The PDK used here is IHP SG13G2 with a modified .lib file: the timing, capacitance and power values were changed, while the .lef, .gds and wire RC files are unchanged. All results below are for the modified .lib, and differ from what the original PDK gives.

==> config.mk <==
export PLATFORM = ihp-sg13g2
export DESIGN_NAME = ws2812_chain_driver_flat
export DESIGN_NICKNAME = d
export VERILOG_FILES = /design/src/rtl/ws2812_chain_driver_pkg.sv /design/src/rtl/ws2812_chain_driver_if.sv /design/src/rtl/ws2812_chain_driver_bit_timer.sv /design/src/rtl/ws2812_chain_driver.sv /design/src/flat_wrapper.sv
export SDC_FILE = /design/constraint.sdc
export NUM_CORES = 1
export LEC_CHECK = 0
export ABC_CLOCK_PERIOD_IN_PS = 4000
export BUFFER_PORTS_ARGS = -buffer_cell sg13g2_buf_4
export CAP_MARGIN = 20
export CORE_ASPECT_RATIO = 1.75
export CORE_MARGIN = 20
export CORE_UTILIZATION = 58
export DETAILED_ROUTE_END_ITERATION = 8
export LIB_FILES = /design/modified/sg13g2_stdcell_typ_1p20V_25C.lib
export PLACE_DENSITY = 0.82
export SLEW_MARGIN = 20
export SYNTH_ARGS = -nofsm -noshare
export SYNTH_HDL_FRONTEND = slang
export SYNTH_HIERARCHICAL = 1
export SYNTH_SLANG_ARGS = --single-unit
==> constraint.sdc <==
create_clock -name clk -period 4 [get_ports clk]
set_input_delay 0.8 -clock clk [delete_from_list [all_inputs] [get_ports clk]]
set_output_delay 0.8 -clock clk [all_outputs]
set_load 0.01 [all_outputs]
==> src/rtl/ws2812_chain_driver_pkg.sv <==
// ws2812_pkg: shared definitions for the WS2812 chain driver.
//   - frame geometry (LED count, bits per LED, bits per frame)
//   - frame FSM state encoding
//   - RGB -> GRB transmit-word reorder helper
package ws2812_pkg;

    localparam int NUM_LEDS     = 4;
    localparam int BITS_PER_LED = 24;
    localparam int FRAME_BITS   = NUM_LEDS * BITS_PER_LED;

    localparam logic [2:0] ST_LATCH = 3'd0;
    localparam logic [2:0] ST_IDLE  = 3'd1;
    localparam logic [2:0] ST_LOAD  = 3'd2;
    localparam logic [2:0] ST_HIGH  = 3'd3;
    localparam logic [2:0] ST_LOW   = 3'd4;

    typedef enum logic [2:0] {
        S_LATCH = ST_LATCH,
        S_IDLE  = ST_IDLE,
        S_LOAD  = ST_LOAD,
        S_HIGH  = ST_HIGH,
        S_LOW   = ST_LOW
    } state_e;

    // [0:7]=R, [8:15]=G, [16:23]=B in; G, R, B out, index 0 sent first.
    function automatic logic [0:23] grb_word(input logic [0:23] rgb);
        return {rgb[8:15], rgb[0:7], rgb[16:23]};
    endfunction

endpackage

==> src/rtl/ws2812_chain_driver_if.sv <==
// ws2812_chain_driver_if: control/colour inputs and serial/status outputs
// of the chain driver.
//   enable             1 = keep refreshing, 0 = stop after current frame
//   led1_rgb..led4_rgb [0:23] colour words, R/G/B bytes
//   dout               serial NRZ data to the LED chain
//   busy               high from LOAD through the last bit's low phase
//   frame_done         one-cycle pulse at the end of a frame
// master drives enable/colours, slave (the driver) drives the outputs.
interface ws2812_chain_driver_if;

    logic        enable;
    logic [0:23] led1_rgb;
    logic [0:23] led2_rgb;
    logic [0:23] led3_rgb;
    logic [0:23] led4_rgb;
    logic        dout;
    logic        busy;
    logic        frame_done;

    modport master (
        output enable, led1_rgb, led2_rgb, led3_rgb, led4_rgb,
        input  dout, busy, frame_done
    );

    modport slave (
        input  enable, led1_rgb, led2_rgb, led3_rgb, led4_rgb,
        output dout, busy, frame_done
    );

endinterface

==> src/rtl/ws2812_chain_driver_bit_timer.sv <==
// ws2812_bit_timer: generates one WS2812 bit cell on a registered output.
//   clk, reset  clock, async active-high reset
//   start       begin a bit cell; dout rises on the following cycle
//   bit_val     value of the bit; sampled at start and again at the end of
//               the high phase, so it must be held for the whole high phase
//   dout        serial output, high T0H/T1H cycles then low for the rest
//               of a BIT_CYC cell
//   high_done   last cycle of the high phase
//   bit_done    last cycle of the low phase (start may be raised here to
//               run cells back to back)
module ws2812_bit_timer #(
    parameter int T0H_CYC = 20,
    parameter int T1H_CYC = 40,
    parameter int BIT_CYC = 63
) (
    input  logic clk,
    input  logic reset,
    input  logic start,
    input  logic bit_val,
    output logic dout,
    output logic high_done,
    output logic bit_done
);

    localparam int CW = $clog2(BIT_CYC + 1);

    localparam logic [CW-1:0] T0H_L = CW'(T0H_CYC);
    localparam logic [CW-1:0] T1H_L = CW'(T1H_CYC);
    localparam logic [CW-1:0] T0L_L = CW'(BIT_CYC - T0H_CYC);
    localparam logic [CW-1:0] T1L_L = CW'(BIT_CYC - T1H_CYC);
    localparam logic [CW-1:0] ONE   = CW'(1);

    logic [CW-1:0] cnt;
    logic          low_phase;

    assign high_done = dout && (cnt == ONE);
    assign bit_done  = low_phase && (cnt == ONE);

    // The counter holds at 1 when a phase ends; every reload is >= 1.
    always_ff @(posedge clk or posedge reset) begin
        if (reset) begin
            dout      <= 1'b0;
            low_phase <= 1'b0;
            cnt       <= '0;
        end else if (start) begin
            dout      <= 1'b1;
            low_phase <= 1'b0;
            cnt       <= bit_val ? T1H_L : T0H_L;
        end else if (dout) begin
            if (high_done) begin
                dout      <= 1'b0;
                low_phase <= 1'b1;
                cnt       <= bit_val ? T1L_L : T0L_L;
            end else begin
                cnt <= cnt - ONE;
            end
        end else if (low_phase) begin
            if (bit_done) begin
                low_phase <= 1'b0;
            end else begin
                cnt <= cnt - ONE;
            end
        end
    end

endmodule

==> src/rtl/ws2812_chain_driver.sv <==
// ws2812_chain_driver: continuously refreshes a 4-LED WS2812 chain.
//   clk    system clock
//   reset  asynchronous, active-high reset
//   bus    slave side of ws2812_chain_driver_if (enable, led1..4_rgb in;
//          dout, busy, frame_done out)
// Each frame snapshots the four colour words in LOAD and sends 96 bits,
// GRB order, MSB first, LED1 first, followed by a full latch gap.
module ws2812_chain_driver
    import ws2812_pkg::*;
#(
    parameter int T0H_CYC   = 20,
    parameter int T1H_CYC   = 40,
    parameter int BIT_CYC   = 63,
    parameter int LATCH_CYC = 15000
) (
    input  logic                 clk,
    input  logic                 reset,
    ws2812_chain_driver_if.slave bus
);

    localparam int LW = $clog2(LATCH_CYC + 1);
    localparam int IW = $clog2(FRAME_BITS);

    localparam logic [LW-1:0] LATCH_L  = LW'(LATCH_CYC);
    localparam logic [LW-1:0] LATCH_1  = LW'(1);
    localparam logic [IW-1:0] LAST_BIT = IW'(FRAME_BITS - 1);

    state_e                  state;
    logic [LW-1:0]           latch_cnt;
    logic [0:FRAME_BITS-1]   sr;
    logic [IW-1:0]           bit_idx;
    logic                    busy_q;
    logic                    done_q;

    logic [0:FRAME_BITS-1]   frame_word;
    logic                    start;
    logic                    bit_val;
    logic                    tx_dout;
    logic                    high_done;
    logic                    bit_done;

    assign frame_word = {grb_word(bus.led1_rgb), grb_word(bus.led2_rgb),
                         grb_word(bus.led3_rgb), grb_word(bus.led4_rgb)};

    assign start = (state == S_LOAD) ||
                   ((state == S_LOW) && bit_done && (bit_idx != LAST_BIT));

    // The timer needs the value of the bit it is about to start: in LOAD
    // that is still on the inputs, at a bit boundary it is the next one
    // in the shift register, and during HIGH it is the current one.
    always_comb begin
        bit_val = sr[0];
        if (state == S_LOAD) begin
            bit_val = frame_word[0];
        end else if (start) begin
            bit_val = sr[1];
        end
    end

    ws2812_bit_timer #(
        .T0H_CYC (T0H_CYC),
        .T1H_CYC (T1H_CYC),
        .BIT_CYC (BIT_CYC)
    ) u_bit_timer (
        .clk       (clk),
        .reset     (reset),
        .start     (start),
        .bit_val   (bit_val),
        .dout      (tx_dout),
        .high_done (high_done),
        .bit_done  (bit_done)
    );

    always_ff @(posedge clk or posedge reset) begin
        if (reset) begin
            state     <= S_LATCH;
            latch_cnt <= LATCH_L;
            sr        <= '0;
            bit_idx   <= '0;
            busy_q    <= 1'b0;
            done_q    <= 1'b0;
        end else begin
            done_q <= 1'b0;
            case (state)
                S_LATCH: begin
                    if (latch_cnt == LATCH_1) begin
                        state  <= bus.enable ? S_LOAD : S_IDLE;
                        busy_q <= bus.enable;
                    end else begin
                        latch_cnt <= latch_cnt - LATCH_1;
                    end
                end
                S_IDLE: begin
                    if (bus.enable) begin
                        state  <= S_LOAD;
                        busy_q <= 1'b1;
                    end
                end
                S_LOAD: begin
                    sr      <= frame_word;
                    bit_idx <= '0;
                    state   <= S_HIGH;
                end
                S_HIGH: begin
                    if (high_done) begin
                        state <= S_LOW;
                    end
                end
                S_LOW: begin
                    if (bit_done) begin
                        if (bit_idx == LAST_BIT) begin
                            done_q    <= 1'b1;
                            busy_q    <= 1'b0;
                            latch_cnt <= LATCH_L;
                            state     <= S_LATCH;
                        end else begin
                            sr      <= {sr[1:FRAME_BITS-1], 1'b0};
                            bit_idx <= bit_idx + IW'(1);
                            state   <= S_HIGH;
                        end
                    end
                end
                default: begin
                    state     <= S_LATCH;
                    latch_cnt <= LATCH_L;
                    busy_q    <= 1'b0;
                end
            endcase
        end
    end

    assign bus.dout       = tx_dout;
    assign bus.busy       = busy_q;
    assign bus.frame_done = done_q;

endmodule

==> src/flat_wrapper.sv <==
// flat-port wrapper written by rule: the top's interface ports become plain ports
module ws2812_chain_driver_flat import ws2812_pkg::*;
#(
    parameter int T0H_CYC   = 20,
    parameter int T1H_CYC   = 40,
    parameter int BIT_CYC   = 63,
    parameter int LATCH_CYC = 15000
)
  (clk, reset, bus_enable, bus_led1_rgb, bus_led2_rgb, bus_led3_rgb, bus_led4_rgb, bus_dout, bus_busy, bus_frame_done);
  ws2812_chain_driver_if bus_i ();
  input  logic clk;
  input  logic reset;
  input wire logic [$bits(bus_i.enable)-1:0] bus_enable;
  input wire logic [$bits(bus_i.led1_rgb)-1:0] bus_led1_rgb;
  input wire logic [$bits(bus_i.led2_rgb)-1:0] bus_led2_rgb;
  input wire logic [$bits(bus_i.led3_rgb)-1:0] bus_led3_rgb;
  input wire logic [$bits(bus_i.led4_rgb)-1:0] bus_led4_rgb;
  output wire logic [$bits(bus_i.dout)-1:0] bus_dout;
  output wire logic [$bits(bus_i.busy)-1:0] bus_busy;
  output wire logic [$bits(bus_i.frame_done)-1:0] bus_frame_done;
  assign bus_i.enable = bus_enable;
  assign bus_i.led1_rgb = bus_led1_rgb;
  assign bus_i.led2_rgb = bus_led2_rgb;
  assign bus_i.led3_rgb = bus_led3_rgb;
  assign bus_i.led4_rgb = bus_led4_rgb;
  assign bus_dout = bus_i.dout;
  assign bus_busy = bus_i.busy;
  assign bus_frame_done = bus_i.frame_done;
  ws2812_chain_driver #(.T0H_CYC(T0H_CYC), .T1H_CYC(T1H_CYC), .BIT_CYC(BIT_CYC), .LATCH_CYC(LATCH_CYC)) u_core (.clk(clk), .reset(reset), .bus(bus_i));
endmodule
==> ihp-sg13g2_excerpts/config.mk <==
# Excerpt of ihp-sg13g2/config.mk
# The design's config.mk overrides what is set with ?=.
export DONT_USE_CELLS += \
sg13g2_lgcp_1 \
sg13g2_sighold \
sg13g2_slgcp_1 \
sg13g2_dfrbp_2
export MIN_ROUTING_LAYER    ?= Metal2
export MAX_ROUTING_LAYER    ?= Metal5
==> ihp-sg13g2_excerpts/tech.lef <==
# Excerpt of ihp-sg13g2/lef/sg13g2_tech.lef
LAYER Metal1
  TYPE ROUTING ;
  DIRECTION HORIZONTAL ;
  PITCH 0.42 ;
  WIDTH 0.16 ;
END Metal1
LAYER Metal2
  TYPE ROUTING ;
  DIRECTION VERTICAL ;
  PITCH 0.48 ;
  WIDTH 0.20 ;
END Metal2
LAYER Metal3
  TYPE ROUTING ;
  DIRECTION HORIZONTAL ;
  PITCH 0.42 ;
  WIDTH 0.20 ;
END Metal3
LAYER Metal4
  TYPE ROUTING ;
  DIRECTION VERTICAL ;
  PITCH 0.48 ;
  WIDTH 0.20 ;
END Metal4
LAYER Metal5
  TYPE ROUTING ;
  DIRECTION HORIZONTAL ;
  PITCH 0.42 ;
  WIDTH 0.20 ;
END Metal5
# Excerpt of ihp-sg13g2/lef/sg13g2_stdcell.lef
SITE CoreSite
  CLASS CORE ;
  SIZE 0.48 BY 3.78 ;
END CoreSite
==> ihp-sg13g2_excerpts/setRC.tcl <==
# Excerpt of ihp-sg13g2/setRC.tcl
# Resistance in kohm and capacitance in pF, per um of wire. Final timing uses extracted values instead.
set_layer_rc -layer Metal2 -resistance 2.53519E-03 -capacitance 1.69121E-04
set_layer_rc -layer Metal3 -resistance 1.54329E-03 -capacitance 1.82832E-04
set_layer_rc -layer Metal4 -resistance 6.31424E-04 -capacitance 1.66454E-04
set_layer_rc -layer Metal5 -resistance 6.84051E-04 -capacitance 8.57431E-05
set_wire_rc -signal -resistance 2.07259E-03 -capacitance 1.73072E-04
set_wire_rc -clock -resistance 2.48603E-03 -capacitance 1.44812E-04
==> ihp-sg13g2_excerpts/modified/cells.lib <==
/* modified .lib: these are not the original PDK's values */
/* An excerpt, not the whole library; the values are the modified ones that the flow read. Cells:
   for some kinds of gate, the type with the most total area after synthesis of the first run. Some
   cells of the worst setup path after layout of the first run are included. Some of that path's
   arcs have their delay table, with only the index points near the path's slews and loads. Where
   several tables fit an arc's edges, the slowest sets its delay; tables that set no delay on this
   path are left out. Further tables are examples, with their first few index points only. Other
   cells, attributes and tables are omitted. */
/* /design/modified/sg13g2_stdcell_typ_1p20V_25C.lib (modified) */
library (sg13g2_stdcell_typ_1p20V_25C) {
  delay_model : table_lookup;
  capacitive_load_unit (1,pf);
  leakage_power_unit : "1pW";
  time_unit : "1ns";
  voltage_unit : "1V";
  nom_voltage : 1.2;
  power_lut_template (POWER_7x7ds1) {
    variable_1 : input_transition_time;
    variable_2 : total_output_net_capacitance;
  }
  lu_table_template (TIMING_DELAY_7x7ds1) {
    variable_1 : input_net_transition;
    variable_2 : total_output_net_capacitance;
  }
  power_lut_template (passive_POWER_7x1ds1) {
    variable_1 : input_transition_time;
  }
  cell (sg13g2_a21oi_1) {
    area : 9.072;
    cell_leakage_power : 233.533;
    pin (Y) {
      direction : "output";
      function : "!((A1*A2)+B1)";
    }
    pin (A1) {
      direction : "input";
      capacitance : 0.00337559;
    }
    pin (A2) {
      direction : "input";
      capacitance : 0.00341543;
    }
    pin (B1) {
      direction : "input";
      capacitance : 0.00322368;
    }
  }
  cell (sg13g2_a221oi_1) {
    area : 14.5152;
    pin (Y) {
      direction : "output";
      function : "!((A1*A2)+(B1*B2)+C1)";
      timing () {
        related_pin : "A1";
        timing_sense : negative_unate;
        timing_type : combinational;
        when : "(A2 * B1 * !B2 * !C1)";
        cell_rise (TIMING_DELAY_7x7ds1) {
          index_1 ("0.0186, 0.0966");
          index_2 ("0.0234, 0.039, 0.0648, 0.108");
          values ( \
            "0.276615, 0.400429, 0.604522, 0.946152", \
            "0.30402, 0.428142, 0.633244, 0.974844" \
          );
        }
      }
    }
    pin (A1) {
      direction : "input";
      capacitance : 0.00332254;
    }
    pin (A2) {
      direction : "input";
      capacitance : 0.00336277;
    }
    pin (B1) {
      direction : "input";
      capacitance : 0.00327547;
    }
    pin (B2) {
      direction : "input";
      capacitance : 0.00338306;
    }
    pin (C1) {
      direction : "input";
      capacitance : 0.00319861;
    }
  }
  cell (sg13g2_and4_1) {
    area : 14.5152;
    cell_leakage_power : 244.573;
    pin (X) {
      direction : "output";
      function : "(A*B*C*D)";
      timing () {
        related_pin : "A";
        timing_sense : positive_unate;
        timing_type : combinational;
        cell_rise (TIMING_DELAY_7x7ds1) {
          index_1 ("0.0186, 0.0966");
          index_2 ("0.001, 0.0234, 0.039");
          values ( \
            "0.0876129, 0.15142, 0.186508", \
            "0.110772, 0.175108, 0.210133" \
          );
        }
      }
    }
    pin (A) {
      direction : "input";
      capacitance : 0.00260675;
    }
    pin (B) {
      direction : "input";
      capacitance : 0.00274537;
    }
    pin (C) {
      direction : "input";
      capacitance : 0.00274031;
    }
    pin (D) {
      direction : "input";
      capacitance : 0.00274907;
    }
  }
  cell (sg13g2_buf_1) {
    area : 7.2576;
    pin (X) {
      direction : "output";
      function : "A";
      timing () {
        related_pin : "A";
        timing_sense : positive_unate;
        timing_type : combinational;
        cell_rise (TIMING_DELAY_7x7ds1) {
          index_1 ("0.0186, 0.0966, 0.174, 0.3294, 0.6408");
          index_2 ("0.039, 0.0648");
          values ( \
            "0.181136, 0.263134", \
            "0.219877, 0.301747", \
            "0.244351, 0.326358", \
            "0.280652, 0.362289", \
            "0.333013, 0.414546" \
          );
        }
      }
    }
    pin (A) {
      direction : "input";
      capacitance : 0.00224076;
    }
  }
  cell (sg13g2_buf_8) {
    area : 23.5872;
    cell_leakage_power : 1253.77;
    pin (X) {
      direction : "output";
      function : "A";
      internal_power () {
        related_pin : "A";
        rise_power (POWER_7x7ds1) {
          index_1 ("0.0186, 0.0966");
          index_2 ("0.001, 0.1872, 0.312");
          values ( \
            "0.0535137, 0.059634, 0.0599436", \
            "0.0524596, 0.0566946, 0.0581589" \
          );
        }
      }
    }
    pin (A) {
      direction : "input";
      capacitance : 0.00848012;
    }
  }
  cell (sg13g2_dfrbpq_1) {
    area : 48.9888;
    cell_leakage_power : 924.034;
    pin (Q) {
      direction : "output";
      function : "IQ";
      timing () {
        related_pin : "CLK";
        timing_sense : non_unate;
        timing_type : rising_edge;
        cell_fall (TIMING_DELAY_7x7ds1) {
          index_1 ("0.0186, 0.0966, 0.174");
          index_2 ("0.0234, 0.039");
          values ( \
            "0.23003, 0.268104", \
            "0.271538, 0.309763", \
            "0.299318, 0.337501" \
          );
        }
      }
    }
    pin (CLK) {
      direction : "input";
      capacitance : 0.00404373;
      internal_power () {
        rise_power (passive_POWER_7x1ds1) {
          index_1 ("0.0186, 0.0966, 0.174");
          values ( \
            "0.0154655, 0.0149247, 0.0149617" \
          );
        }
      }
    }
    pin (D) {
      direction : "input";
      capacitance : 0.00207265;
    }
    pin (RESET_B) {
      direction : "input";
      capacitance : 0.00742652;
    }
    ff (IQ,IQN) {
      clear : "RESET_B'";
      clocked_on : "CLK";
      next_state : "D";
    }
  }
  cell (sg13g2_inv_1) {
    area : 5.4432;
    cell_leakage_power : 112.776;
    pin (Y) {
      direction : "output";
      function : "!(A)";
      timing () {
        related_pin : "A";
        timing_sense : negative_unate;
        timing_type : combinational;
        cell_fall (TIMING_DELAY_7x7ds1) {
          index_1 ("0.0186, 0.0966, 0.174");
          index_2 ("0.001, 0.0234");
          values ( \
            "0.014714, 0.0533897", \
            "0.0293663, 0.087209", \
            "0.037301, 0.112402" \
          );
        }
      }
    }
    pin (A) {
      direction : "input";
      capacitance : 0.00392841;
    }
  }
  cell (sg13g2_mux2_1) {
    area : 18.144;
    cell_leakage_power : 268.51;
    pin (X) {
      direction : "output";
      function : "(!S*A0)+(S*A1)";
      timing () {
        related_pin : "S";
        timing_sense : negative_unate;
        timing_type : combinational;
        when : "(A0 * !A1)";
        cell_fall (TIMING_DELAY_7x7ds1) {
          index_1 ("0.0966, 0.174, 0.3294");
          index_2 ("0.001, 0.0234, 0.039");
          values ( \
            "0.158233, 0.218957, 0.252306", \
            "0.177805, 0.238421, 0.271907", \
            "0.205879, 0.266582, 0.299976" \
          );
        }
      }
      internal_power () {
        related_pin : "S";
        rise_power (POWER_7x7ds1) {
          index_1 ("0.0186, 0.0966, 0.174");
          index_2 ("0.001, 0.0234, 0.039");
          values ( \
            "0.0125259, 0.0130512, 0.0130891", \
            "0.0123999, 0.0128985, 0.0129791", \
            "0.0123568, 0.0127577, 0.0128427" \
          );
        }
      }
    }
    pin (A0) {
      direction : "input";
      capacitance : 0.00272494;
    }
    pin (A1) {
      direction : "input";
      capacitance : 0.00282692;
    }
    pin (S) {
      direction : "input";
      capacitance : 0.0049493;
    }
  }
  cell (sg13g2_nand2_1) {
    area : 7.2576;
    cell_leakage_power : 176.303;
    pin (Y) {
      direction : "output";
      function : "!(A*B)";
      timing () {
        related_pin : "A";
        timing_sense : negative_unate;
        timing_type : combinational;
        cell_rise (TIMING_DELAY_7x7ds1) {
          index_1 ("0.0186, 0.0966");
          index_2 ("0.001, 0.0234, 0.039");
          values ( \
            "0.0165841, 0.063408, 0.0949701", \
            "0.0319051, 0.0945445, 0.127232" \
          );
        }
      }
    }
    pin (A) {
      direction : "input";
      capacitance : 0.0032611;
    }
    pin (B) {
      direction : "input";
      capacitance : 0.00336528;
    }
  }
  cell (sg13g2_nor2_1) {
    area : 7.2576;
    cell_leakage_power : 104.484;
    pin (Y) {
      direction : "output";
      function : "!(A+B)";
      timing () {
        related_pin : "B";
        timing_sense : negative_unate;
        timing_type : combinational;
        cell_rise (TIMING_DELAY_7x7ds1) {
          index_1 ("0.0186, 0.0966, 0.174");
          index_2 ("0.001, 0.0234, 0.039");
          values ( \
            "0.036507, 0.172921, 0.265716", \
            "0.0600678, 0.209284, 0.302182", \
            "0.0727944, 0.243542, 0.337767" \
          );
        }
      }
    }
    pin (A) {
      direction : "input";
      capacitance : 0.00349678;
    }
    pin (B) {
      direction : "input";
      capacitance : 0.00335692;
    }
  }
  cell (sg13g2_o21ai_1) {
    area : 9.072;
    cell_leakage_power : 222.886;
    pin (Y) {
      direction : "output";
      function : "!((A1+A2)*B1)";
      timing () {
        related_pin : "A1";
        timing_sense : negative_unate;
        timing_type : combinational;
        cell_rise (TIMING_DELAY_7x7ds1) {
          index_1 ("0.0186, 0.0966, 0.174");
          index_2 ("0.001, 0.0234");
          values ( \
            "0.0568153, 0.190083", \
            "0.0810461, 0.217627", \
            "0.0968014, 0.2412" \
          );
        }
      }
    }
    pin (A1) {
      direction : "input";
      capacitance : 0.00323669;
    }
    pin (A2) {
      direction : "input";
      capacitance : 0.00320698;
    }
    pin (B1) {
      direction : "input";
      capacitance : 0.00308124;
    }
  }
  cell (sg13g2_or3_1) {
    area : 12.7008;
    cell_leakage_power : 136.554;
    pin (X) {
      direction : "output";
      function : "(A+B+C)";
    }
    pin (A) {
      direction : "input";
      capacitance : 0.00300931;
    }
    pin (B) {
      direction : "input";
      capacitance : 0.00293205;
    }
    pin (C) {
      direction : "input";
      capacitance : 0.00278757;
    }
  }
  cell (sg13g2_or4_2) {
    area : 16.3296;
    pin (X) {
      direction : "output";
      function : "(A+B+C+D)";
      timing () {
        related_pin : "D";
        timing_sense : positive_unate;
        timing_type : combinational;
        cell_fall (TIMING_DELAY_7x7ds1) {
          index_1 ("0.0186, 0.0966");
          index_2 ("0.001, 0.0468, 0.078");
          values ( \
            "0.164402, 0.257139, 0.297071", \
            "0.187183, 0.279696, 0.319643" \
          );
        }
      }
    }
    pin (A) {
      direction : "input";
      capacitance : 0.00297879;
    }
    pin (B) {
      direction : "input";
      capacitance : 0.00289435;
    }
    pin (C) {
      direction : "input";
      capacitance : 0.00285766;
    }
    pin (D) {
      direction : "input";
      capacitance : 0.00275855;
    }
  }
  cell (sg13g2_xnor2_1) {
    area : 14.5152;
    cell_leakage_power : 212.296;
    pin (Y) {
      direction : "output";
      function : "!(A^B)";
      timing () {
        related_pin : "A";
        timing_sense : non_unate;
        timing_type : combinational;
        cell_rise (TIMING_DELAY_7x7ds1) {
          index_1 ("0.0186, 0.0966, 0.174");
          index_2 ("0.001, 0.0234, 0.039");
          values ( \
            "0.0772425, 0.264709, 0.392413", \
            "0.116352, 0.310388, 0.438608", \
            "0.140647, 0.349841, 0.479169" \
          );
        }
      }
    }
    pin (A) {
      direction : "input";
      capacitance : 0.00832025;
    }
    pin (B) {
      direction : "input";
      capacitance : 0.0075307;
    }
  }
}
(results with the modified .lib)
# == Word level (Yosys, flattened, before mapping) ==
# Index checks and enable logic that the tools add are counted.
# totals
mem_bits_rw,0
regBits,130
input_bits,99
rom_bits,0
memories,0
latch_bits,0
elab_cells,88
# classes
addsub,3
order_cmp,0
n_shift,0
n_eq_ne,17
bitwise,2
muxes,42
n_reduce_logical,15
div,0
multipliers,0
# ops
operator,n
2-to-1 mux 96 bit,2
one-hot mux 96 bit (2 select lines),1
2-to-1 mux 14 bit,3
2-to-1 mux 6 bit,7
one-hot mux 14 bit (3 select lines),1
2-to-1 mux 1 bit,17
one-hot mux 3 bit (5 select lines),1
"== test 14 x 1 -> 1 bit, second input constant",1
2-to-1 mux 7 bit,2
one-hot mux 7 bit (2 select lines),1
"subtractor 14 x 1 -> 14 bit, second input constant",1
2-to-1 mux 3 bit,4
"inequality test 2 bit, second input constant",4
AND reduction 4 bit,2
"adder 7 x 1 -> 7 bit, second input constant",1
"== test 7 bit, second input constant",1
"inequality test 7 bit, second input constant",1
"== test 3 x 2 -> 1 bit, second input constant",2
"== test 6 x 1 -> 1 bit, second input constant",1
"inequality test 2 x 1 -> 1 bit, second input constant",3
"subtractor 6 x 1 -> 6 bit, second input constant",1
AND reduction 5 bit,1
logical AND 1 bit,4
2-to-1 mux 2 bit,2
14 further kinds,15

# == Longest topological paths before layout ==
# Gate-level depths: netlist of the first run.
# depth
word_depth,11
depth_mapped,14
depth_no_buf,9

# == Modules after synthesis ==
# The synthesis of the first run kept the hierarchy.
# by_module_without_submodules
mod,seq_area_each_um2,instances,cells_each,area_per_inst_um2
ws2812_chain_driver,5976.6,1,500,11504.8
ws2812_bit_timer,391.9,1,51,827.4

# == Least setup slack after synthesis of the first run ==
# Ideal clock, no wire load.
# synth_path
path_type,register to register
start,register u_core.u_bit_timer.cnt[1]
end,register u_core.u_bit_timer.cnt[3]
arrival_time_ns,1.718
setup_time_ns,0.140
path_buffers,5
path_slack_ns,2.142
stages_incl_launch_ff,14
synth_period_minus_slack_ns,1.858
cell_sequence,dfrbpq_1 or3_1 or4_2 nor2_1 buf_2 inv_1 a221oi_1 buf_8 buf_16 buf_16 buf_1 and2_1 a21oi_1 o21ai_1
# synth_via
elab_chain_len,11
elab_cells_between_ends,19
# synth_lines
element,line_no,text
"start, declared",ws2812_chain_driver_bit_timer.sv:33,logic [CW-1:0] cnt;
"start signal, assigned",ws2812_chain_driver_bit_timer.sv:48,cnt <= bit_val ? T1H_L : T0H_L;
"start signal, assigned",ws2812_chain_driver_bit_timer.sv:53,cnt <= bit_val ? T1L_L : T0L_L;
"start signal, assigned",ws2812_chain_driver_bit_timer.sv:55,cnt <= cnt - ONE;
== test 6 x 1 -> 1 bit *,ws2812_chain_driver_bit_timer.sv:37,assign bit_done = low_phase && (cnt == ONE);
logical AND 1 bit *,ws2812_chain_driver_bit_timer.sv:37,
via u_core.bit_done,ws2812_chain_driver.sv:40,logic bit_done;
logical AND 1 bit * (2 in a row),ws2812_chain_driver.sv:46,((state == S_LOW) && bit_done && (bit_idx != LAST_BIT));
logical OR 1 bit *,ws2812_chain_driver.sv:45,assign start = (state == S_LOAD) ||
via u_core.start,ws2812_chain_driver.sv:36,logic start;
2-to-1 mux 1 bit,ws2812_chain_driver.sv:55,end else if (start) begin
2-to-1 mux 1 bit,ws2812_chain_driver.sv:53,if (state == S_LOAD) begin
2-to-1 mux 6 bit,ws2812_chain_driver_bit_timer.sv:53,
2-to-1 mux 6 bit,ws2812_chain_driver_bit_timer.sv:50,if (high_done) begin
2-to-1 mux 6 bit,ws2812_chain_driver_bit_timer.sv:49,end else if (dout) begin
2-to-1 mux 6 bit,ws2812_chain_driver_bit_timer.sv:45,end else if (start) begin
# The timed path passes the listed nets; every way through them passes the cells marked *. The select of a mux whose other input is x is not followed.
# A chain may end at the register's enable or synchronous reset.

# == Worst setup path in the final report of the first run ==
# layout_path
start,register u_core.u_bit_timer.cnt[1]
end,register u_core/sr[10] (netlist name)
# layout_via
elab_chain_len,4
# layout_lines
element,line_no,text
== test 6 x 1 -> 1 bit,ws2812_chain_driver_bit_timer.sv:37,
logical AND 1 bit,ws2812_chain_driver_bit_timer.sv:37,
via u_core.bit_done,ws2812_chain_driver.sv:40,
inequality test 2 x 1 -> 1 bit (no line),--,
AND reduction 3 bit (no line),--,
"end signal, assigned",ws2812_chain_driver.sv:100,sr <= frame_word;
"end signal, assigned",ws2812_chain_driver.sv:117,"sr <= {sr[1:FRAME_BITS-1], 1'b0};"
"end, declared",ws2812_chain_driver.sv:30,logic [0:FRAME_BITS-1] sr;
# The timed path passes the listed nets, and every way through them passes these cells.

# == Cells and area after synthesis of the first run, for the excerpt's cell types ==
# synth_cells_by_type
lib_cell,n,total_area_um2
dfrbpq_1,130,6368.5
mux2_1,191,3465.5
buf_8,14,330.2
o21ai_1,24,217.7
a21oi_1,20,181.4
nor2_1,22,159.7
nand2_1,17,123.4
inv_1,19,103.4
or3_1,7,88.9
buf_1,11,79.8
and4_1,4,58.1
a221oi_1,3,43.5
xnor2_1,2,29.0
or4_2,1,16.3
types not in the excerpt (23),86,1066.6
total,551,12332.2

# == Cell delays on the worst setup path of the routed design of the first run ==
# Loads are pin plus wire capacitance. Wire resistance can move a delay away from a plain table lookup.
# layout_launch
path_type,register to register
launch_clk_at_ns,0.4247
# layout_arcs
lib_cell,arc,edges,wire_delay_in_ns,in_slew_ns,fanout,load_pF,arc_delay_ns,out_arrival_ns
dfrbpq_1,CLK to Q,rise to fall,0.0000,0.0302,6,0.0303,0.2530,0.6776
or3_1,C to X,fall to fall,0.0003,0.1082,4,0.0241,0.1952,0.8732
or4_2,D to X,fall to fall,0.0002,0.0834,6,0.0262,0.2341,1.1074
nor2_1,B to Y,fall to rise,0.0004,0.0795,2,0.0081,0.1012,1.2091
inv_1,A to Y,rise to fall,0.0001,0.0934,3,0.0142,0.0622,1.2714
a221oi_1,A1 to Y,fall to rise,0.0001,0.0474,8,0.0401,0.4188,1.6904
buf_2,A to X,rise to rise,0.0004,0.4918,7,0.0419,0.2858,1.9766
buf_1,A to X,rise to rise,0.0002,0.1186,8,0.0415,0.2341,2.2109
buf_1,A to X,rise to rise,0.0008,0.1985,8,0.0521,0.2910,2.5027
mux2_1,S to X,rise to fall,0.0015,0.2476,1,0.0066,0.2062,2.7103
# layout_path_end
arrival_time_ns,2.7104
required_ns,4.2928
path_slack_ns,1.5824

(results with the modified .lib)
==> results of run 1 <==
metal layers:
metal   up-vias  part of all wire [%]  track usage, %
Metal2     2194                    54           22.47
Metal4        0                   3.9          0.2061
Metal3      131                    42           12.80
Metal1     2428                     -               -
Metal5        -                     0               0
Yosys cell counts:
| cell type | n |
|---|---|
| xnor2_1 | 2 |
| nor2b_2 | 1 |
| dfrbpq_1 | 130 |
| buf_8 | 14 |
| nor3_1 | 6 |
| or4_1 | 1 |
| xor2_1 | 1 |
| nor4_1 | 5 |
| nand3b_1 | 4 |
| nand3_1 | 9 |
| nor2_2 | 1 |
| mux2_1 | 191 |
| a21oi_1 | 20 |
| nor3_2 | 1 |
| nor2b_1 | 7 |
| a221oi_1 | 3 |
| and3_1 | 1 |
| o21ai_1 | 24 |
| or2_1 | 4 |
| and2_1 | 4 |
| a22oi_1 | 7 |
| nand2b_1 | 7 |
| buf_1 | 11 |
| buf_16 | 4 |
| a21o_1 | 6 |
| nand4_1 | 4 |
| and4_1 | 4 |
| inv_1 | 19 |
| or3_1 | 7 |
| buf_2 | 6 |
| a21oi_2 | 1 |
| nor2_1 | 22 |
| and2_2 | 1 |
| nand2_1 | 17 |
| buf_4 | 3 |
| or4_2 | 1 |
| nor4_2 | 2 |
flip-flops by register name, indices dropped and copies added (netlist names):
name                          flops
u_core/u_bit_timer/low_phase      1
u_core/u_bit_timer/cnt            6
u_core/latch_cnt                 14
u_core/state                      3
u_core/u_bit_timer/dout           1
u_core/sr                        96
u_core/bit_idx                    7
u_core/bus.busy                   1
u_core/bus.frame_done             1
power by group through the flow:
stage                     clock network [mW]  logic (mW)  registers (mW)
after global placement                     0        1.27            3.83
after detailed placement                   0        1.32            3.85
final                                   2.25        1.33            3.83
after floorplan                            0        1.30            3.78
after global routing                    2.33        1.43            3.88
after CTS                               2.26        1.34            3.84
worst register-to-register path, stage by stage (launching register included):
cell      delay [ns]
dfrbpq_1        0.25
or3_1           0.20
or4_2           0.23
nor2_1          0.10
inv_1           0.06
a221oi_1        0.42
buf_2           0.29
buf_1           0.23
buf_1           0.29
mux2_1          0.21
final cells by class:
| cell class | instances | area [sq um] | area share [%] |
|---|---|---|---|
| flip-flops and latches | 130 | 6369 | 42.30 |
| inverters | 19 | 103.4 | 0.6870 |
| clock buffers | 49 | 1504 | 9.992 |
| clock inverters | 2 | 10.89 | 0.07232 |
| repair buffers | 160 | 1896 | 12.59 |
| multi-input cells | 364 | 5171 | 34.35 |
through the flow:
| step | std cells | utilization (%) | hold slack (ns) | worst slack [ns] |
|---|---|---|---|---|
| 6_report | 724 | 72.46 | 0.3049 | 1.582 |
| 5_1_grt | 724 | 72.46 | 0.3180 | 1.439 |
| 4_1_cts | 724 | 72.46 | 0.3069 | 1.608 |
| 3_5_place_dp | 673 | 65.17 | 0.3017 | 1.628 |
| 3_3_place_gp | 673 | 65.17 | 0.2916 | 1.777 |
| 2_1_floorplan | 551 | - | 0.2839 | 0.6830 |
cells by family after synthesis:
kind of cell | after synthesis
xor gates and xnor gates | 3
buffers and inverters | 57
muxes | 191
and+or+nand+nor | 109
AOI/OAI and AO/OA | 61
DFF | 130
worst paths after layout:
path                                                            start                            end  cells after the start
max in group asynchronous                                       reset      u_core/sr[80]$_DFFE_PP0P_                      5
worst max-delay path            u_core/u_bit_timer/cnt[1]$_DFFE_PP0P_      u_core/sr[10]$_DFFE_PP0P_                      9
worst max register to register  u_core/u_bit_timer/cnt[1]$_DFFE_PP0P_      u_core/sr[10]$_DFFE_PP0P_                      9
worst min register to register              u_core/sr[95]$_DFFE_PP0P_      u_core/sr[95]$_DFFE_PP0P_                      2
min in group asynchronous                                       reset  u_core/bit_idx[5]$_DFFE_PP0P_                      2
worst min-delay path                        u_core/sr[95]$_DFFE_PP0P_      u_core/sr[95]$_DFFE_PP0P_                      2
==> flow_summary.json, run 1 <==
{
  "cts_root_buf": "buf_8",
  "fin_tns_setup_ns": 0,
  "max_stage_delay_ns": 0.42,
  "ant_nets": 0,
  "gp_congestion": 0.5160,
  "power_frac_seq_pct": 51.7,
  "placed_area_sq_um": 13540,
  "finalHoldViolations": 0,
  "cts_setup_buffers": 0,
  "tap_cells": 0,
  "drv_fanout": 1,
  "nFillCells": 814,
  "synth_area_sq_um": 12330,
  "port-buffer-count": 101,
  "report.final.slew_viol_count": 0,
  "via_per_inst": 6.565,
  "num_vias": 4753,
  "violations": "max-fanout violations",
  "crit_arrival_ns": 2.71,
  "synth.largest_area_cell": "dfrbpq_1",
  "die-area_sq_um": 34990,
  "critPathCaptureType": "register",
  "start_util_pct": 59.36,
  "synth-xor-area-share_pct": 0.3531,
  "critPathSlowestCell": "a221oi_1",
  "power_density_nw_per_um2": 492.7,
  "first_iter_violations": 251,
  "p_switching_mw": 1.231,
  "worstPathMaxFanout": 8,
  "finalNetCount": 823,
  "synthSimpleGateAreaFrac_pct": 8.533,
  "yosysSeqAreaShare_pct": 51.64,
  "power_mw": 7.417,
  "routed-wl-metal4_um": 849,
  "synth_top_area_share_pct": 51.64,
  "rsz0062_at_grt": "false",
  "synth_fp_nets": 650,
  "grt_use_total_pct": 8.629,
  "ioPinCount": 102,
  "syn_to_final_growth_pct": 22.07,
  "avgSynthCellArea_sq_um": 22.38,
  "drive_above_1_share_pct": 21.96,
  "reg2reg_slack_ns": 1.58,
  "antenna_found_initial": 0,
  "grt-ovfl-total": 0,
  "criticalPathCategory": "reg2reg",
  "path_cells": "or3_1, or4_2, nor2_1, inv_1, a221oi_1, buf_2, buf_1, buf_1, mux2_1",
  "cts_buffers": 49,
  "crit_top_cell": "buf_1",
  "crit_required_ns": 4.29,
  "period_needed_ns": 2.418,
  "hpwlAfterDp_mm": 16.71,
  "wirelength_mm": 21.84,
  "power.share.clock_pct": 30.4,
  "synth_comb_area_leader": "multiplexers",
  "cp_top_family": "buffers and inverters",
  "setup_viol": 0,
  "peakVddDrop_v": 0.006735,
  "hp-class": "reg2reg",
  "metal3_length_mm": 9.154,
  "clock_skew_ns": 0.008295,
  "drc": 0,
  "synth_compound_area_share_pct": 4.941,
  "synth_area_leaders": "dfrbpq_1 (52%), mux2_1 (28%), buf_8 (2.7%)",
  "leakagePower_nw": 751.9,
  "ys_ff_latch": 130,
  "wl_per_cell_um": 30.16,
  "layout_commonest_cell": "mux2_1",
  "clk_pin_slew_worst_paths_ns": 0.03,
  "tightest_slew_ns": 0.4918,
  "cp_num_buf_inv": 4,
  "cts_tree": "done",
  "rows": 50,
  "die_h_um": 232.9,
  "finish.instance_area_sq_um": 15050,
  "clk-insertion-delay-late_ns": 0.43,
  "grt_pass1_wl_mm": 33.89,
  "postCtsResizedCells": 0,
  "finalCritPeriodShare_pct": 60.44,
  "cts_buffer_depth": 3,
  "diodes": 0,
  "htreeDepth": 5,
  "wl_metal2_mm": 11.83,
  "mostFrequentLayoutCells": "mux2_1 (191), dfrbpq_1 (130), buf_4 (101)",
  "cts_hold_buf": 0,
  "clock_sinks": 130,
  "swShare_pct": 16.60,
  "die_w_um": 150.2,
  "ys_types": 37,
  "p_int_mw": 6.185,
  "startpoint_type": "register",
  "maxSlewHeadroom_pct": 80.38,
  "max_cap_violations": 0,
  "core_sq_um": 20770,
  "status": "complete, but fails checks",
  "yosys-mux-area-fraction_pct": 28.10,
  "comb_power_share_pct": 17.9,
  "yosys_warnings": 5,
  "grt_pass1_vias": 4976,
  "grt_max_degree": 17,
  "first_pass_iters": 4,
  "synth_cells": 551,
  "clock.fmax_mhz": 413.6
}
Note: power is estimated with default switching activity, not from simulation.
==> run 2, diff against run 1 <==
ABC_CLOCK_PERIOD_IN_PS = 2510   (was 4000)
clock period = 2.51 ns   (was 4 ns; I/O delays follow)
(results with the modified .lib)
==> flow_summary.json, run 2 (same netlist as run 1, synthesis figures left out) <==
{
  "syn_to_final_growth_pct": 22.67,
  "cts_buffers": 49,
  "criticalPathCategory": "reg2reg",
  "crit_cells": 9,
  "power_density_nw_per_um2": 788.5,
  "clock_skew_ns": 0.01128,
  "die-area_sq_um": 34990,
  "die_w_um": 150.2,
  "clock_sinks": 130,
  "critPathSlowestCell": "dfrbpq_1",
  "grt-ovfl-total": 0,
  "path_cells": "or3_1, or4_2, nor2_1, inv_1, a221oi_1, buf_8, buf_2, buf_1, mux2_1",
  "die_h_um": 232.9,
  "critPathCaptureType": "register",
  "rsz0062_at_grt": "false",
  "pre_cts_slack_ns": 0.5420,
  "status": "complete, but fails checks",
  "cp_top_family": "buffers and inverters",
  "wirelength_mm": 23.09,
  "nFillCells": 814,
  "ioPinCount": 102,
  "largest_reg_flops": 96,
  "setup_viol": 0,
  "metal3_length_mm": 9.190,
  "leakagePower_nw": 750.0,
  "gp_congestion": 0.5121,
  "drv_fanout": 1,
  "finalNetCount": 830,
  "crit_arrival_ns": 2.28,
  "diodes": 0,
  "power_mw": 11.93,
  "report.final.slew_viol_count": 0,
  "max_cap_violations": 0,
  "num_vias": 4858,
  "htreeDepth": 5,
  "cts_tree": "done",
  "worst_slack_ns": 0.5174,
  "tap_cells": 0,
  "start_util_pct": 59.36,
  "reg.largest.list": "u_core/sr: 96 flops, u_core/latch_cnt: 14 flops, u_core/bit_idx: 7 flops",
  "peakVddDrop_v": 0.01099,
  "period_needed_ns": 1.993,
  "postCtsResizedCells": 0,
  "grt_pass1_vias": 5105,
  "grt_pass1_wl_mm": 35.94,
  "fin_util_pct": 72.82,
  "tightest_slew_ns": 0.3672,
  "cts_buffer_depth": 3,
  "core_sq_um": 20770,
  "cp_num_buf_inv": 4,
  "cts_hold_buf": 0,
  "whs_path_depth": 3,
  "r2r_cells": 9,
  "wl_per_cell_um": 31.59,
  "first_iter_violations": 205,
  "clk-insertion-delay-late_ns": 0.43,
  "layout.cells.non_filler": 731,
  "worstPathMaxFanout": 8,
  "startpoint_type": "register",
  "first_pass_iters": 4,
  "routed-wl-metal4_um": 812,
  "drc": 0,
  "hp-class": "in2reg",
  "crit_required_ns": 2.80,
  "top_register": "u_core/sr",
  "wl_metal2_mm": 13.09,
  "grt_max_degree": 17,
  "cts_setup_buffers": 0,
  "ant_nets": 0,
  "antenna_found_initial": 0,
  "rows": 50,
  "grt_use_total_pct": 9.111,
  "max_stage_delay_ns": 0.26,
  "hpwlAfterDp_mm": 17.10,
  "maxSlewHeadroom_pct": 85.36,
  "dp.cells": 680,
  "port-buffer-count": 101,
  "layout_commonest_cell": "mux2_1",
  "violations": "max-fanout violations",
  "cts_root_buf": "buf_8",
  "via_per_inst": 6.646,
  "finalCritPeriodShare_pct": 79.39,
  "clk_pin_slew_worst_paths_ns": 0.03,
  "clock.fmax_mhz": 501.9,
  "mostFrequentLayoutCells": "mux2_1 (191), dfrbpq_1 (130), buf_4 (101)",
  "drive_above_1_share_pct": 22.44,
  "fin_tns_setup_ns": 0,
  "finalHoldViolations": 0
}
run 2: worst paths after layout:
kind | startpoint | to | slack [ns]
min reg2reg | u_core/latch_cnt[5]$_DFFE_PP0P_ | u_core/latch_cnt[5]$_DFFE_PP0P_ | 0.32
max reg2reg | u_core/u_bit_timer/cnt[1]$_DFFE_PP0P_ | u_core/sr[31]$_DFFE_PP0P_ | 0.52
min in group asynchronous | reset | u_core/u_bit_timer/low_phase$_DFFE_PP0P_ | 0.48
max | u_core/u_bit_timer/cnt[1]$_DFFE_PP0P_ | u_core/sr[31]$_DFFE_PP0P_ | 0.52
min | bus_led4_rgb[0] | u_core/sr[95]$_DFFE_PP0P_ | 0.25
max in group asynchronous | reset | u_core/sr[47]$_DFFE_PP0P_ | 1.41
run 2: layout make-up:
cell class              instances  area [sq um]  share of cell area (%)
clock buffers                  49          1504                   9.942
clock inverters                 2         10.89                 0.07196
inverters                      19         105.2                  0.6956
multi-input cells             364          5171                   34.18
flip-flops and latches        130          6369                   42.10
repair buffers                167          1969                   13.01
run 2: layer usage:
metal | global-route usage, % | vias to the layer above | share of wire [%]
Metal4 | 0.2576 | 0 | 3.5
Metal3 | 12.68 | 161 | 40
Metal2 | 24.74 | 2246 | 57
Metal5 | 0 | - | 0
Metal1 | - | 2451 | -
run 2: worst reg2reg max path, stage delays in order, from the launching register on:
cell and delay, ns:
dfrbpq_1 0.26, or3_1 0.18, or4_2 0.23, nor2_1 0.11, inv_1 0.06, a221oi_1 0.24, buf_8 0.17, buf_2 0.12
buf_1 0.26, mux2_1 0.22
run 2: metrics by stage:
step / area [sq um] / hold slack (ns)
finish: 15130 / 0.2483
global route: 15130 / 0.2488
CTS: 15130 / 0.2357
detailed placement: 13610 / 0.3009
global placement: 13610 / 0.2983
floorplan: 12330 / 0.2839
run 2: report_power, final:
part | internal, mW | switching, mW
registers | 5.74 | 0.395
logic | 1.40 | 0.787
clock network | 2.75 | 0.860
==> run 3, diff against run 2 <==
ABC_CLOCK_PERIOD_IN_PS = 2000   (was 2510)
clock period = 2 ns   (was 2.51 ns; I/O delays follow)
(results with the modified .lib)
==> flow_summary.json, run 3 (same netlist as run 1, synthesis figures left out) <==
{
  "clock_skew_ns": 0.006659,
  "hp-class": "in2reg",
  "diodes": 0,
  "startpoint_type": "register",
  "tightest_slew_ns": 0.3686,
  "path_cells": "or3_1, or4_2, nor2_1, inv_1, a221oi_1, buf_8, buf_2, buf_1, mux2_1",
  "finalCritPeriodShare_pct": 93.45,
  "maxSlewHeadroom_pct": 85.30,
  "drc": 0,
  "whs_path_depth": 3,
  "violations": "max-fanout violations",
  "die-area_sq_um": 34990,
  "reg2reg_slack_ns": 0.13,
  "htreeDepth": 5,
  "rows": 50,
  "finalNetCount": 833,
  "postCtsResizedCells": 0,
  "grt-ovfl-total": 0,
  "ioPinCount": 102,
  "port-buffer-count": 101,
  "leakagePower_nw": 748.3,
  "via_per_inst": 6.613,
  "hpwlAfterDp_mm": 17.17,
  "peakVddDrop_v": 0.009762,
  "wirelength_mm": 22.56,
  "clock.fmax_mhz": 535.1,
  "hp-start": "bus_led4_rgb[0]",
  "layout_commonest_cell": "mux2_1",
  "gp_congestion": 0.5100,
  "clock_sinks": 130,
  "fin_tns_setup_ns": 0,
  "placed_area_sq_um": 13690,
  "finalHoldViolations": 0,
  "power_density_nw_per_um2": 985.2,
  "die_h_um": 232.9,
  "cts_tree": "done",
  "drive_above_1_share_pct": 23.98,
  "tap_cells": 0,
  "die_w_um": 150.2,
  "crit_required_ns": 2.29,
  "critPathSlowestCell": "dfrbpq_1",
  "grt_use_total_pct": 9.010,
  "report.final.slew_viol_count": 0,
  "mostFrequentLayoutCells": "mux2_1 (191), dfrbpq_1 (130), buf_4 (101)",
  "crit_arrival_ns": 2.16,
  "cts_buffers": 49,
  "first_iter_violations": 240,
  "r2r_start": "u_core/u_bit_timer/cnt[1]$_DFFE_PP0P_",
  "critPathCaptureType": "register",
  "r2r_cells": 9,
  "period_needed_ns": 1.869,
  "cts_hold_buf": 0,
  "nFillCells": 815,
  "num_vias": 4854,
  "largest_reg_flops": 96,
  "cts_root_buf": "buf_8",
  "rsz0062_at_grt": "false",
  "grt_max_degree": 17,
  "r2r-end": "u_core/sr[13]$_DFFE_PP0P_",
  "start_util_pct": 59.36,
  "finish.instance_area_sq_um": 15200,
  "grt_pass1_wl_mm": 35.62,
  "worstPathMaxFanout": 8,
  "grt_pass1_vias": 5125,
  "max_cap_violations": 0,
  "wl_per_cell_um": 30.73,
  "drv_fanout": 1,
  "cts_buffer_depth": 3,
  "top_register": "u_core/sr",
  "cts_setup_buffers": 0,
  "clk-insertion-delay-late_ns": 0.42,
  "syn_to_final_growth_pct": 23.26,
  "ant_nets": 0,
  "clk_pin_slew_worst_paths_ns": 0.03,
  "first_pass_iters": 4,
  "antenna_found_initial": 0,
  "criticalPathCategory": "reg2reg",
  "status": "complete, but fails checks",
  "reg.largest.list": "u_core/sr: 96 flops, u_core/latch_cnt: 14 flops, u_core/bit_idx: 7 flops",
  "core_sq_um": 20770,
  "max_stage_delay_ns": 0.25,
  "setup_viol": 0,
  "min_delay_worst_endpoint": "u_core/sr[95]$_DFFE_PP0P_"
}
run 3: changes by cell type in the layout (fill, tap and decap cells not counted), sizes merged:
cell,previous run,this run
buf,216,219
run 3: worst max path at each step:
stage                                            endpoint                                   from  cells after the start
finish                          u_core/sr[13]$_DFFE_PP0P_  u_core/u_bit_timer/cnt[1]$_DFFE_PP0P_                      9
global route                    u_core/sr[74]$_DFFE_PP0P_  u_core/u_bit_timer/cnt[1]$_DFFE_PP0P_                      9
CTS                             u_core/sr[13]$_DFFE_PP0P_  u_core/u_bit_timer/cnt[1]$_DFFE_PP0P_                      9
detailed placement              u_core/sr[13]$_DFFE_PP0P_  u_core/u_bit_timer/cnt[1]$_DFFE_PP0P_                      9
global placement                u_core/sr[36]$_DFFE_PP0P_  u_core/u_bit_timer/cnt[1]$_DFFE_PP0P_                      9
floorplan           u_core/u_bit_timer/cnt[3]$_DFFE_PP0P_  u_core/u_bit_timer/cnt[1]$_DFFE_PP0P_                     13
run 3: critical path: cells and delay by family, from the launching register on:
kind / cells / cell delay, ns
multiplexers: 1 / 0.20
buffers and inverters: 4 / 0.60
AO/OA/AOI/OAI: 1 / 0.18
AND/OR/NAND/NOR: 3 / 0.51
flip-flops: 1 / 0.25
run 3: cell type report:
cell class	instances	area, sq um	share of cell area [%]
repair buffers	170	2041	13.43
inverters	19	105.2	0.6923
flip-flops and latches	130	6369	41.90
multi-input cells	364	5171	34.02
clock inverters	2	10.89	0.07162
clock buffers	49	1504	9.895
run 3: layer usage:
metal | track usage [%] | wire (um)
Metal2 | 23.97 | 12400
Metal3 | 13.10 | 9407
Metal4 | 0.05151 | 747
Metal5 | 0 | 0
run 3: through the flow:
stage               setup slack (ns)  power [mW]  hold slack [ns]  utilization [%]  cells
finish                        0.1311       14.98           0.1431            73.17    734
global route                 0.04932       15.43           0.1298            73.17    734
detailed placement            0.1685       10.48           0.3051            65.88    683
CTS                           0.1463       15.02           0.1210            73.17    734
floorplan                     0.1417       10.14           0.2839                -    551
global placement              0.2264       10.32           0.2974            65.88    683
run 3: power by group:
part           internal, mW  switching (mW)
combinational          1.82           0.972
clock                  3.45            1.07
sequential             7.20           0.471
